$ cat src/rtl/mult_share_arbiter_pkg.sv
// Shared configuration for the multiplier-sharing arbiter: default ALU port
// configuration and the helpers that size requester ids and counters.
package mult_share_arbiter_pkg;

    localparam int unsigned ALU_REQUESTERS = 4;
    localparam int unsigned ALU_WORD_WIDTH = 36;

    function automatic int unsigned clog2(input int unsigned value);
        int unsigned result;
        result = 0;
        for (int unsigned p = 1; p < value; p = p << 1) begin
            result = result + 1;
        end
        return result;
    endfunction

    // A single-client configuration still needs a one-bit id field.
    function automatic int unsigned mult_arb_id_width(input int unsigned requesters);
        return (requesters < 2) ? 1 : clog2(requesters);
    endfunction

    localparam int unsigned MULT_ARB_ID_WIDTH = mult_arb_id_width(ALU_REQUESTERS);

endpackage

$ cat src/rtl/mult_share_arbiter_tag_pipe.sv
// Resettable {valid,id} shift register that tracks which requester owns each
// product travelling through the non-stallable multiplier pipeline.
module mult_tag_pipe
    import mult_share_arbiter_pkg::*;
#(
    parameter int unsigned DEPTH    = 4,
    parameter int unsigned ID_WIDTH = MULT_ARB_ID_WIDTH
) (
    input  logic                clk_i,
    input  logic                rst_i,
    input  logic                valid_i,
    input  logic [ID_WIDTH-1:0] id_i,
    output logic                valid_o,
    output logic [ID_WIDTH-1:0] id_o,
    output logic                busy_o
);

    logic [DEPTH-1:0]    valid_q;
    logic [ID_WIDTH-1:0] id_q [DEPTH];

    always_ff @(posedge clk_i or posedge rst_i) begin
        if (rst_i) begin
            valid_q <= '0;
            for (int s = 0; s < DEPTH; s++) begin
                id_q[s] <= '0;
            end
        end else begin
            valid_q[0] <= valid_i;
            id_q[0]    <= id_i;
            for (int s = 1; s < DEPTH; s++) begin
                valid_q[s] <= valid_q[s-1];
                id_q[s]    <= id_q[s-1];
            end
        end
    end

    assign valid_o = valid_q[DEPTH-1];
    assign id_o    = id_q[DEPTH-1];
    assign busy_o  = |valid_q;

endmodule

$ cat src/rtl/mult_share_arbiter.sv
// Round-robin arbiter sharing one pipelined multiplier among several clients,
// with per-client outstanding caps and tag-based steering of returned products.
module mult_share_arbiter
    import mult_share_arbiter_pkg::*;
#(
    parameter int unsigned REQUESTERS      = ALU_REQUESTERS,
    parameter int unsigned WORD_WIDTH      = ALU_WORD_WIDTH,
    parameter int unsigned MULT_LATENCY    = 4,
    parameter int unsigned MAX_OUTSTANDING = 2,
    parameter int unsigned ID_WIDTH        = MULT_ARB_ID_WIDTH
) (
    input  logic                             clock,
    input  logic                             reset,
    input  logic [REQUESTERS-1:0]            req_valid,
    input  logic [REQUESTERS-1:0]            req_enable,
    input  logic [REQUESTERS-1:0]            req_sign,
    input  logic [REQUESTERS*WORD_WIDTH-1:0] req_A,
    input  logic [REQUESTERS*WORD_WIDTH-1:0] req_B,
    output logic [REQUESTERS-1:0]            req_ready,
    output logic                             mult_sign,
    output logic [WORD_WIDTH-1:0]            mult_A,
    output logic [WORD_WIDTH-1:0]            mult_B,
    input  logic [WORD_WIDTH-1:0]            mult_R_lo,
    input  logic [WORD_WIDTH-1:0]            mult_R_hi,
    output logic [REQUESTERS-1:0]            resp_valid,
    output logic [WORD_WIDTH-1:0]            resp_lo,
    output logic [WORD_WIDTH-1:0]            resp_hi,
    output logic                             busy
);

    localparam int unsigned CNT_W = clog2(MAX_OUTSTANDING + 1);

    logic [REQUESTERS-1:0] eligible;
    logic                  grant_any;
    logic [ID_WIDTH-1:0]   grant_id;
    logic [ID_WIDTH-1:0]   ptr_q, ptr_d;
    logic [CNT_W-1:0]      cnt_q [REQUESTERS];
    logic [CNT_W-1:0]      cnt_d [REQUESTERS];
    logic                  tail_valid;
    logic [ID_WIDTH-1:0]   tail_id;
    logic [ID_WIDTH-1:0]   cand_id;
    int unsigned           cand;

    // Eligibility looks at the count before this cycle's response is retired.
    always_comb begin
        for (int i = 0; i < REQUESTERS; i++) begin
            eligible[i] = req_valid[i] & req_enable[i]
                        & (cnt_q[i] < CNT_W'(MAX_OUTSTANDING));
        end
    end

    always_comb begin
        grant_any = 1'b0;
        grant_id  = '0;
        cand      = 0;
        cand_id   = '0;
        if (!reset) begin
            for (int k = 0; k < REQUESTERS; k++) begin
                cand    = (int'(ptr_q) + k) % REQUESTERS;
                cand_id = ID_WIDTH'(cand);
                if (!grant_any && eligible[cand_id]) begin
                    grant_any = 1'b1;
                    grant_id  = cand_id;
                end
            end
        end
    end

    always_comb begin
        for (int i = 0; i < REQUESTERS; i++) begin
            req_ready[i] = grant_any && (grant_id == ID_WIDTH'(i));
        end
    end

    always_comb begin
        mult_A    = '0;
        mult_B    = '0;
        mult_sign = 1'b0;
        if (grant_any) begin
            mult_A    = req_A[int'(grant_id)*WORD_WIDTH +: WORD_WIDTH];
            mult_B    = req_B[int'(grant_id)*WORD_WIDTH +: WORD_WIDTH];
            mult_sign = req_sign[grant_id];
        end
    end

    always_comb begin
        ptr_d = ptr_q;
        if (grant_any) begin
            ptr_d = (grant_id == ID_WIDTH'(REQUESTERS - 1)) ? '0 : grant_id + ID_WIDTH'(1);
        end
    end

    mult_tag_pipe #(
        .DEPTH    (MULT_LATENCY),
        .ID_WIDTH (ID_WIDTH)
    ) u_tag_pipe (
        .clk_i   (clock),
        .rst_i   (reset),
        .valid_i (grant_any),
        .id_i    (grant_id),
        .valid_o (tail_valid),
        .id_o    (tail_id),
        .busy_o  (busy)
    );

    always_comb begin
        for (int i = 0; i < REQUESTERS; i++) begin
            resp_valid[i] = tail_valid && (tail_id == ID_WIDTH'(i));
        end
    end

    assign resp_lo = mult_R_lo;
    assign resp_hi = mult_R_hi;

    // Accept and retire in the same cycle cancel out.
    always_comb begin
        for (int i = 0; i < REQUESTERS; i++) begin
            cnt_d[i] = cnt_q[i];
            if (req_ready[i] && !resp_valid[i]) begin
                cnt_d[i] = cnt_q[i] + CNT_W'(1);
            end else if (!req_ready[i] && resp_valid[i] && (cnt_q[i] != '0)) begin
                cnt_d[i] = cnt_q[i] - CNT_W'(1);
            end
        end
    end

    always_ff @(posedge clock or posedge reset) begin
        if (reset) begin
            ptr_q <= '0;
            for (int i = 0; i < REQUESTERS; i++) begin
                cnt_q[i] <= '0;
            end
        end else begin
            ptr_q <= ptr_d;
            for (int i = 0; i < REQUESTERS; i++) begin
                cnt_q[i] <= cnt_d[i];
            end
        end
    end

endmodule
$ cat config.mk
export PLATFORM = asap7
export DESIGN_NAME = mult_share_arbiter
export DESIGN_NICKNAME = d
export VERILOG_FILES = /design/src/rtl/mult_share_arbiter_pkg.sv /design/src/rtl/mult_share_arbiter_tag_pipe.sv /design/src/rtl/mult_share_arbiter.sv
export SDC_FILE = /design/constraint.sdc
export NUM_CORES = 1
export LEC_CHECK = 0
export BUFFER_PORTS_ARGS = -buffer_cell BUFx2_ASAP7_75t_R
export CAP_MARGIN = 25
export CORE_AREA = 2 2 16 16.2
export CORNER = WC
export CTS_CLUSTER_DIAMETER = 50
export DETAILED_ROUTE_END_ITERATION = 6
export DIE_AREA = 0 0 18 18.2
export GPL_ROUTABILITY_DRIVEN = 1
export PLACE_DENSITY = 0.82
export SETUP_SLACK_MARGIN = 5.0
export SLEW_MARGIN = 5
export SYNTH_ARGS = -nofsm -noshare
export SYNTH_HDL_FRONTEND = slang
export SYNTH_HIERARCHICAL = 1
export SYNTH_MINIMUM_KEEP_SIZE = 0
export SYNTH_SLANG_ARGS = --single-unit
$ cat constraint.sdc
# times in ps, capacitances in fF
create_clock -name clock -period 723 [get_ports clock]
set_clock_uncertainty 5 [all_clocks]
set_input_delay 0 -clock clock [delete_from_list [all_inputs] [get_ports clock]]
set_output_delay 0 -clock clock [all_outputs]
set_load 1 [all_outputs]
==> qor.txt, run 1 <==
Detailed Route WL: 3260 um
CP peak stage delay: 118 ps
busiest grt layer: M2
Root Driver: BUFx4
post-synth top area cell: OA21x2
Tightest Pin Transition: 247 ps
worst-skew pair later-pin latency: 76 ps
RSZ-0062 raised after global routing: no
antenna viol nets, final: 0
total global-route track usage: 10.8%
Setup TNS: 0 ps
share of the synthesized area in the top cell type: 22.2%
DR WL M3: 1270 um
vias in the first global route: 7549
fill count: 956
vias after detailed routing: 8206
Syn Inst Count: 696
Post-synth top flop: DFFASRHQNx1
Port Buf Inserts: 383
total CTS buffers: 3
Reg clk slew, reported paths: 39 ps
first-pass GRT wire length: 4500 um
CP endpoint kind: output port
core area: 196 um2
die footprint: 328 um2
Post-DP HPWL: 2390 um
Vias/cell: 7.14
Slew HR: 22.9%
# H-tree levels: 1
Initial Util: 35.3%
number of distinct library cells after synthesis: 29
Worst path depth: 8
final hold violation count: 0
die width: 18 um
WL M4: 683 um
I/O pin count: 528
Die Ht: 18.2 um
GRT overflow: 0
Syn Area/Cell: 0.0993 um2
Post-synth ARST share: 100%
fin crit share: 91.6%
Slowest cell on crit path: DFFASRHQNx1
endpoints failing setup: 0
Ys Warns: 33
TritonCTS clock tree: built
layout cell share with drive strength beyond 1: 75.3%
postcts setup bufs: 0
CP delay by family, top: compound AO/OA/AOI/OAI gates
Critical Path AT: 657 ps
Mapped Area: 69.1 um2
post-layout min period: 662 ps
status: finished, final reports clean
clk sinks: 22
nets: 1421
Diodes inserted: 0
crit path cell chain: AND3x1 > AO32x1 > AOI211x1 > AND2x2 > BUFx2 > OA21x2 > OA21x2 > BUFx2
#FFs+latches synth: 22
top cells by area, synth: OA21x2, AND2x2, BUFx2, DFFASRHQNx1, AND4x1
sequential area share after synthesis: 12.1%
# DRC: 0
synth-to-layout area growth: 40.3%
power per cell area: 2690 mW/mm2
Max Fclk: 1.51 GHz
maximum clock path buffer count: 2
Place WS: 160 ps
wire length on M2: 900 um
worst setup margin: 60.6 ps
worst setup path class: flop to output port
Leak Pwr: 1330 nW
max-cap violation count: 0
CP required: 718 ps
DRT iter0 DRCs: 124
Final Max Slew Viols: 0
maximum vdd ir drop: 1160 uV
GR Util M3: 19.2%
RD Place Congestion: 0.584
total number of placement rows: 52
DRT Pass-1 Iters: 3
Hold Crit Class: input pin to async pin
GR M2 Demand/Resource: 19.6%
R2R depth: 7
largest net degree at the start of global routing: 77
CTS resizes: 0
Routed wire per std cell: 2.84 um
CP Max Fanout: 40
crit start category: flop
crit path buf inv count: 2
GRT M4 Usage: 8.55%
## cell usage in the layout (no fill, tap or decap)
master | Yosys | layout
NOR3x1 | 1 | 1
XNOR2x2 | 4 | 4
OAI21x1 | 2 | 2
BUFx3 | 24 | 3
OA211x2 | 3 | 3
BUFx4 | 0 | 3
OA22x2 | 1 | 1
INVx2 | 1 | 1
AO21x2 | 0 | 1
BUFx5 | 0 | 4
AO21x1 | 79 | 78
INVx1 | 29 | 28
TIEHIx1 | 2 | 22
AO211x2 | 1 | 1
INVx3 | 0 | 2
BUFx2 | 117 | 462
AND3x1 | 12 | 12
AOI21x1 | 3 | 3
AND4x1 | 77 | 77
NAND3x1 | 3 | 3
AO221x1 | 1 | 1
OA21x2 | 150 | 150
OR4x1 | 3 | 3
AOI211x1 | 1 | 1
AO32x1 | 1 | 1
DFFASRHQNx1 | 22 | 22
AND3x2 | 1 | 1
BUFx6f | 2 | 2
AND2x2 | 150 | 150
AOI22x1 | 2 | 2
AO22x1 | 1 | 1
OR3x1 | 1 | 1
## layer usage
metal	part of all wire, %	up-vias
M1	-	3024
M7	0	-
M6	0	0
M5	13	0
M2	28	3869
M3	39	1001
M4	21	312
## sequential cells by signal (all words and copies together) (netlist names)
register and flops:
u_tag_pipe/id_q 6, ptr_q 2, u_tag_pipe/valid_q 4, cnt_q 8, u_tag_pipe/id_o 2
## final timing paths
kind / startpoint / endpoint / slack, ps
max in group asynchronous: reset / ptr_q[0] / 546
worst min-delay path: reset / cnt_q[5] / 9
worst max-delay path: cnt_q[7] / mult_A[10] / 61
worst max register to register: cnt_q[5] / cnt_q[6] / 153
min in group clock: reset / cnt_q[5] / 16
worst min register to register: u_tag_pipe/id_q[5] / u_tag_pipe/id_q[3] / 59
## report_power, final
group	leakage, nW	total [W]	switching [W]	internal [W]
clock network	6.01	0.0000153	0.00000896	0.00000635
logic	1280	0.000205	0.0000937	0.000110
registers	48.3	0.0000397	0.00000645	0.0000332
## cell usage after synthesis (all sizes together), types with 3 or more instances
cell / instances
NAND3: 3
AOI21: 3
OA21: 150
AO21: 79
DFFASRHQN: 22
BUF: 145
AND3: 13
OR4: 3
OA211: 3
INV: 30
AND2: 150
AND4: 77
XNOR2: 4
## tightest hold or removal path, delay by kind of cell
family | cells | cell delay [ps]
buffers and inverters | 4 | 143
## metrics by stage
step	total power (W)	std cells	utilization (%)	instance area (um2)	hold WS, ps
2_1_floorplan	0.000199	716	-	70.0	5.65
3_3_place_gp	0.000235	1072	46.6	91.2	-4.98
3_5_place_dp	0.000238	1072	46.6	91.2	-4.98
4_1_cts	0.000260	1150	49.6	97.0	10.6
5_1_grt	0.000271	1150	49.6	97.0	12.0
6_report	0.000261	1150	49.6	97.0	8.77
## logic make-up (layout without fill, tap and decap cells)
| logic type | count (synthesis) | in the layout | share of synthesized area, % |
|---|---|---|---|
| simple gates | 248 | 248 | 33.5 |
| compound gates | 245 | 245 | 35.3 |
| buf+inv | 175 | 505 | 18.1 |
| flops | 22 | 22 | 12.1 |
| xor+xnor | 4 | 4 | 0.928 |
| other cells | 2 | 22 | 0.127 |
## final cells by class
cell class | instances | area (um2) | share of cell area [%]
clock buffer | 3 | 0.306 | 0.316
clock inverter | 1 | 0.0729 | 0.0752
inverter | 30 | 1.36 | 1.40
multi-input combinational | 497 | 48.2 | 49.7
sequential | 22 | 8.34 | 8.60
tap | 104 | 3.03 | 3.13
tie | 22 | 0.962 | 0.992
timing repair buffer | 471 | 34.7 | 35.8
## what timing repair did
item / 4_1_cts / 5_1_grt
hold buffers: 74 / 0
endpoints found under the setup margin: 0 / 0
endpoints found under the hold margin: 94 / 0
(Power assumes the default switching activity.)
==> run 2, diff against run 1 <==
--- a/config.mk
+++ b/config.mk
@@ -7,17 +7,15 @@
 export LEC_CHECK = 0
 export BUFFER_PORTS_ARGS = -buffer_cell BUFx2_ASAP7_75t_R
 export CAP_MARGIN = 25
-export CORE_AREA = 2 2 16 16.2
+export CORE_AREA = 2 2 16.1 16.3
 export CORNER = WC
 export CTS_CLUSTER_DIAMETER = 50
 export DETAILED_ROUTE_END_ITERATION = 6
-export DIE_AREA = 0 0 18 18.2
+export DIE_AREA = 0 0 18.1 18.3
 export GPL_ROUTABILITY_DRIVEN = 1
-export PLACE_DENSITY = 0.82
+export PLACE_DENSITY = 0.81
 export SETUP_SLACK_MARGIN = 5.0
 export SLEW_MARGIN = 5
 export SYNTH_ARGS = -nofsm -noshare
 export SYNTH_HDL_FRONTEND = slang
-export SYNTH_HIERARCHICAL = 1
-export SYNTH_MINIMUM_KEEP_SIZE = 0
 export SYNTH_SLANG_ARGS = --single-unit
==> run 2 against run 1 <==
  * Flip-flop and latch count unchanged
  * Via count decreased by 1.5%
  * Sequential power decreased by 40%
  * Critical path type unchanged
  * Critical endpoint is now mult_sign
  * Highest routed layer unchanged
==> qor.txt, run 2 <==
commonest non-fill, non-tap cells in the layout: BUFx2, AND2x2, OA21x2
Initial Util: 35.7% (+0.32 points)
antenna viol nets, final: 0 (unchanged)
die footprint: 331 um2 (+1.1%)
nets: 1417 (-0.28%)
Port Buf Inserts: 383 (unchanged)
Reg clk slew, reported paths: 39 ps (about the same)
CP Max Fanout: 40 (unchanged)
Multi-input gate area: 48.3 um2 (+0.21%)
Diodes inserted: 0 (unchanged)
GRT overflow: 0 (unchanged)
most frequent cells after synthesis: AND2x2, OA21x2, BUFx2, AO21x1, AND4x1
sequential area share after synthesis: 11.9% (-0.20 points)
Vias/cell: 7.06 (-1.1%)
CP peak stage delay: 126 ps (+8 ps)
Syn Inst Count: 688 (-1.1%)
first-pass GRT wire length: 4510 um (+0.20%)
die width: 18.1 um (+0.56%)
Worst setup startpoint: cnt_q[1]
Die Ht: 18.3 um (+0.55%)
Setup TNS: 0 ps (unchanged)
biggest regs: cnt_q: 8 flops, u_tag_pipe.id_q: 6 flops, u_tag_pipe.valid_q: 4 flops
Hold Crit Class: input pin to output port
status: finished, final reports clean
Slowest cell on crit path: DFFASRHQNx1
DRT Pass-1 Iters: 4 (+1)
post-layout min period: 653 ps (-9.19 ps)
core area: 197 um2 (+0.78%)
Root Driver: BUFx4
max-cap violation count: 0 (unchanged)
CP required: 718 ps (about the same)
maximum vdd ir drop: 825 uV (-29%)
RD Place Congestion: 0.579 (-0.86%)
CP delay by family, top: compound AO/OA/AOI/OAI gates
# DRC: 0 (unchanged)
endpoints failing setup: 0 (unchanged)
commonest non-fill, non-tap cell in the layout: BUFx2
count leader, synth: AND2x2
Leak Pwr: 1460 nW (+9.4%)
vias in the first global route: 7482 (-0.89%)
fill count: 974 (+1.9%)
WHS: 16.8 ps (+8.01 ps)
#FFs+latches synth: 22 (unchanged)
Max Fclk: 1.53 GHz (+1.4%)
CP endpoint kind: output port
post-synth top area cell: OA21x2
Detailed Route WL: 3190 um (-2.2%)
reg2reg start: cnt_q[3]
RSZ-0062 raised after global routing: no
largest net degree at the start of global routing: 78 (+1.3%)
maximum clock path buffer count: 2 (unchanged)
Post-DP HPWL: 2340 um (-2.3%)
Post-synth ARST share: 100% (unchanged)
Tightest Pin Transition: 258 ps (+11.3 ps)
most used cell, CP: BUFx2
# hold bufs at CTS: 75 (+1.4%)
CTS resizes: 0 (unchanged)
Final Max Slew Viols: 0 (unchanged)
Routed wire per std cell: 2.78 um (-1.8%)
DRT iter0 DRCs: 210 (+69%)
Slew HR: 19.4% (-3.5 points)
vias after detailed routing: 8086 (-1.5%)
number of distinct library cells after synthesis: 34 (+17%)
crit start category: flop
TritonCTS clock tree: built
storage element area: 8.34 um2 (unchanged)
min-delay src: mult_R_lo[19]
# H-tree levels: 1 (unchanged)
I/O pin count: 528 (unchanged)
total CTS buffers: 3 (unchanged)
Ys Warns: 1 (-97%)
total global-route track usage: 10.7% (-0.16 points)
top cells by area, synth: OA21x2, AND2x2, DFFASRHQNx1, BUFx2, AND4x1
worst setup path class: flop to output port
largest register by flop count: cnt_q
fin crit share: 90.3% (-1.3 points)
max reg flops: 8 (unchanged)
synth-to-layout area growth: 37.7%
postcts setup bufs: 0 (unchanged)
clk sinks: 22 (unchanged)
crit path buf inv count: 2 (unchanged)
Critical Path AT: 648 ps (-9 ps)
crit path cell chain: NAND3x1 > AND5x1 > AO221x2 > AO21x2 > BUFx2 > AO21x1 > OA21x2 > BUFx2
share of the synthesized area in the top cell type: 21.3% (-0.80 points)
layout cell share with drive strength beyond 1: 75.2% (-0.095 points)
final hold violation count: 0 (unchanged)
power per cell area: 1070 mW/mm2 (-60%)
Mapped Area: 70.3 um2 (+1.7%)
Syn Area/Cell: 0.102 um2 (+2.9%)
worst-skew pair later-pin latency: 77 ps (+2 ps)
total number of placement rows: 52 (unchanged)
Post-synth top flop: DFFASRHQNx1
## run 2: cell types whose count changed in the layout (fill, tap and decap cells not counted), moves of 2 or more
cell,change
XNOR2x2,-2
AND3x1,-6
BUFx5,-3
INVx1,-5
OR3x1,+5
NOR2x1,+3
OA21x2,-3
XNOR2x1,+2
BUFx2,+3
## run 2: power breakdown
part / internal (W) / switching [W]
sequential: 0.0000217 / 0.00000210
clock: 0.00000635 / 0.00000917
combinational: 0.0000400 / 0.0000228
## run 2: routing by layer
metal  wire (um)  global-route usage, %
M5           391                   7.38
M2           861                   19.8
M7             0                      0
M6             0                      0
M3          1210                   17.5
M4           723                   8.89
## run 2: per-stage QoR
| stage | cells | cell area (um2) | power, W | setup slack (ps) | util [%] |
|---|---|---|---|---|---|
| 2_1_floorplan | 709 | 71.2 | 0.0000578 | 247 | - |
| 3_3_place_gp | 1067 | 90.9 | 0.0000808 | 175 | 46.1 |
| 3_5_place_dp | 1067 | 90.9 | 0.0000814 | 166 | 46.1 |
| 4_1_cts | 1146 | 96.7 | 0.000104 | 77.4 | 49.1 |
| 5_1_grt | 1146 | 96.7 | 0.000108 | 54.4 | 49.1 |
| 6_report | 1146 | 96.7 | 0.000104 | 69.8 | 49.1 |
## run 2: final cells by class
| cell class | count | share of cell area [%] |
|---|---|---|
| clock buffer | 3 | 0.317 |
| clock inverter | 1 | 0.0754 |
| inverter | 25 | 1.18 |
| multi-input combinational | 498 | 49.9 |
| sequential | 22 | 8.62 |
| tap | 104 | 3.13 |
| tie | 22 | 0.995 |
| timing repair buffer | 471 | 35.7 |
## run 2: path summary, 6_finish.rpt
check	endpoint	cells after the start	slack (ps)
worst min-delay path	resp_lo[19]	1	17
min in group asynchronous	cnt_q[2]	5	35
worst min register to register	u_tag_pipe.id_q[3]	1	61
max in group asynchronous	u_tag_pipe.id_o[1]	6	511
worst max-delay path	mult_sign	8	70
worst max register to register	cnt_q[1]	7	144
## run 2: logic make-up after synthesis
family / after synthesis / share of synthesized area [%]
AND/OR/NAND/NOR: 250 / 33.2
flip-flops: 22 / 11.9
XOR/XNOR: 4 / 0.954
other: 1 / 0.0622
AO/OA/AOI/OAI: 244 / 34.6
buffers and inverters: 167 / 19.3
==> run 3, diff against run 2 <==
==> constraint.sdc (replaced) <==
# times in ps, capacitances in fF
create_clock -name clock -period 770 [get_ports clock]
set_clock_uncertainty 5 [all_clocks]
set_input_delay 0 -clock clock [delete_from_list [all_inputs] [get_ports clock]]
set_output_delay 0 -clock clock [all_outputs]
set_load 1 [all_outputs]
==> run 3 against run 2 <==
  * Sequential share of layout area about the same
  * First-iteration DRC count fell by 42%
  * Die area unchanged
  * Global-route usage rose by 0.15 points
  * Critical path depth did not move
  * Critical endpoint is now mult_B[25]
  * Largest cell class unchanged
  * Highest routed layer unchanged
==> qor.txt, run 3 (synthesized netlist as in run 2, its figures left out) <==
status: finished, final reports clean
CP required: 765 ps (+47 ps)
crit start category: flop
vias after detailed routing: 8106 (+0.25%)
power per cell area: 1010 mW/mm2 (-5.8%)
DRT Pass-1 Iters: 2 (-2)
clk sinks: 22 (unchanged)
# H-tree levels: 1 (unchanged)
commonest non-fill, non-tap cells in the layout: BUFx2, AND2x2, OA21x2
biggest regs: cnt_q: 8 flops, u_tag_pipe.id_q: 6 flops, u_tag_pipe.valid_q: 4 flops
endpoints failing setup: 0 (unchanged)
fill count: 1023 (+5.0%)
total power: 0.0000974 W (-5.9%)
Root Driver: BUFx4
Final Max Slew Viols: 0 (unchanged)
Diodes inserted: 0 (unchanged)
Reg clk slew, reported paths: 40 ps (about the same)
max reg flops: 8 (unchanged)
antenna viol nets, final: 0 (unchanged)
nets: 1415 (-0.14%)
non-filler cells, final: 1144 (-0.17%)
Tightest Pin Transition: 245 ps (-13.0 ps)
P_int: 0.0000637 W (-6.2%)
Leak Pwr: 1450 nW (-0.18%)
GRT overflow: 0 (unchanged)
first-pass GRT wire length: 4570 um (+1.3%)
Port Buf Inserts: 383 (unchanged)
Post-DP HPWL: 2320 um (-0.77%)
core area: 197 um2 (unchanged)
sequential power share: 22.9% (about the same)
maximum clock path buffer count: 2 (unchanged)
Initial Util: 35.7% (unchanged)
final hold violation count: 0 (unchanged)
vias in the first global route: 7620 (+1.8%)
Setup TNS: 0 ps (unchanged)
CP Max Fanout: 40 (unchanged)
Vias/cell: 7.09 (+0.42%)
total global-route track usage: 10.8% (+0.15 points)
Die Ht: 18.3 um (unchanged)
Placed Cells: 1064 (-0.28%)
total number of placement rows: 52 (unchanged)
max-cap violation count: 0 (unchanged)
TritonCTS clock tree: built
Max Fclk: 1.46 GHz
Slew HR: 23.5% (+4.1 points)
CP endpoint kind: output port
largest register by flop count: cnt_q
die footprint: 331 um2 (unchanged)
synth-to-layout area growth: 37.5%
switching share of power: 33.1% (+0.13 points)
RSZ-0062 raised after global routing: no
maximum vdd ir drop: 634 uV (-23%)
NetSw: 0.0000322 W (-5.5%)
combinational share of power: 62.1% (about the same)
Clock power frac: 15.0% (about the same)
worst-skew pair later-pin latency: 77 ps (about the same)
total CTS buffers: 3 (unchanged)
commonest non-fill, non-tap cell in the layout: BUFx2
largest net degree at the start of global routing: 94 (+21%)
die width: 18.1 um (unchanged)
fin crit share: 89.2%
RD Place Congestion: 0.571 (-1.4%)
Routed wire per std cell: 2.82 um (+1.3%)
post-layout min period: 687 ps
Detailed Route WL: 3230 um (+1.1%)
layout cell share with drive strength beyond 1: 75.2% (about the same)
postcts setup bufs: 0 (unchanged)
CTS resizes: 0 (unchanged)
Critical Path AT: 682 ps (+34 ps)
I/O pin count: 528 (unchanged)
worst setup path class: flop to output port
# DRC: 0 (unchanged)
DRT iter0 DRCs: 122 (-42%)
Post-DP Area: 90.7 um2 (-0.22%)
cell area after layout: 96.6 um2 (-0.14%)
Hold Crit Class: input pin to flop
## run 3: changes by cell type in the layout (fill, tap and decap cells not counted)
cell	before	now
BUFx2	465	462
BUFx5	1	3
BUFx6f	2	1
## run 3: worst paths after layout
check,from,to,slack (ps),depth (start not counted)
max,cnt_q[1],mult_B[25],83,8
min,req_valid[1],u_tag_pipe.valid_q[0],0.2,3
max reg2reg,cnt_q[1],cnt_q[3],177,7
min reg2reg,u_tag_pipe.id_q[5],u_tag_pipe.id_q[3],60,1
max in group asynchronous,reset,cnt_q[7],529,5
min in group asynchronous,reset,u_tag_pipe.valid_q[2],24,4
## run 3: layer usage
metal,routed length [um],GRT usage [%],vias up
M4,700,8.95,311
M6,0,0,0
M3,1210,17.8,980
M2,896,19.6,3802
M1,-,-,3013
M7,0,0,-
M5,416,7.98,0
## run 3: timing repair
| item | CTS | global route |
|---|---|---|
| hold buffers | 76 | 0 |
| endpoints found under the hold margin | 82 | 0 |
| endpoints found under the setup margin | 0 | 0 |
## run 3: stage by stage
step / util, % / worst slack [ps] / hold WS [ps]
3_3_place_gp: 46.0 / 194 / -4.98
2_1_floorplan: - / 294 / 15.9
4_1_cts: 49.0 / 102 / 1.32
6_report: 49.0 / 83.0 / 0.201
5_1_grt: 49.0 / 64.5 / 0.0129
3_5_place_dp: 46.0 / 180 / -4.98
## run 3: power groups by stage
stage | Sequential (W) | Clock [W] | Combinational [W]
3_5_place_dp | 0.0000229 | 0 | 0.0000536
3_3_place_gp | 0.0000228 | 0 | 0.0000532
4_1_cts | 0.0000223 | 0.0000145 | 0.0000605
5_1_grt | 0.0000224 | 0.0000156 | 0.0000632
2_1_floorplan | 0.0000226 | 0 | 0.0000318
6_report | 0.0000223 | 0.0000146 | 0.0000605
## run 3: cell type report
cell class | count | area (um2) | share of cell area (%)
multi-input combinational | 498 | 48.3 | 50.0
clock inverter | 1 | 0.0729 | 0.0755
tie | 22 | 0.962 | 0.996
inverter | 25 | 1.14 | 1.18
tap | 104 | 3.03 | 3.14
timing repair buffer | 469 | 34.4 | 35.6
clock buffer | 3 | 0.306 | 0.317
sequential | 22 | 8.34 | 8.63
## run 3: critical path: stages, from the launching register on
cell         delay [ps]
DFFASRHQNx1         126
NAND3x1              40
AND5x1               64
AO221x2              39
AO21x2              107
BUFx6f               88
AO21x1               46
OA21x2               33
BUFx2                29
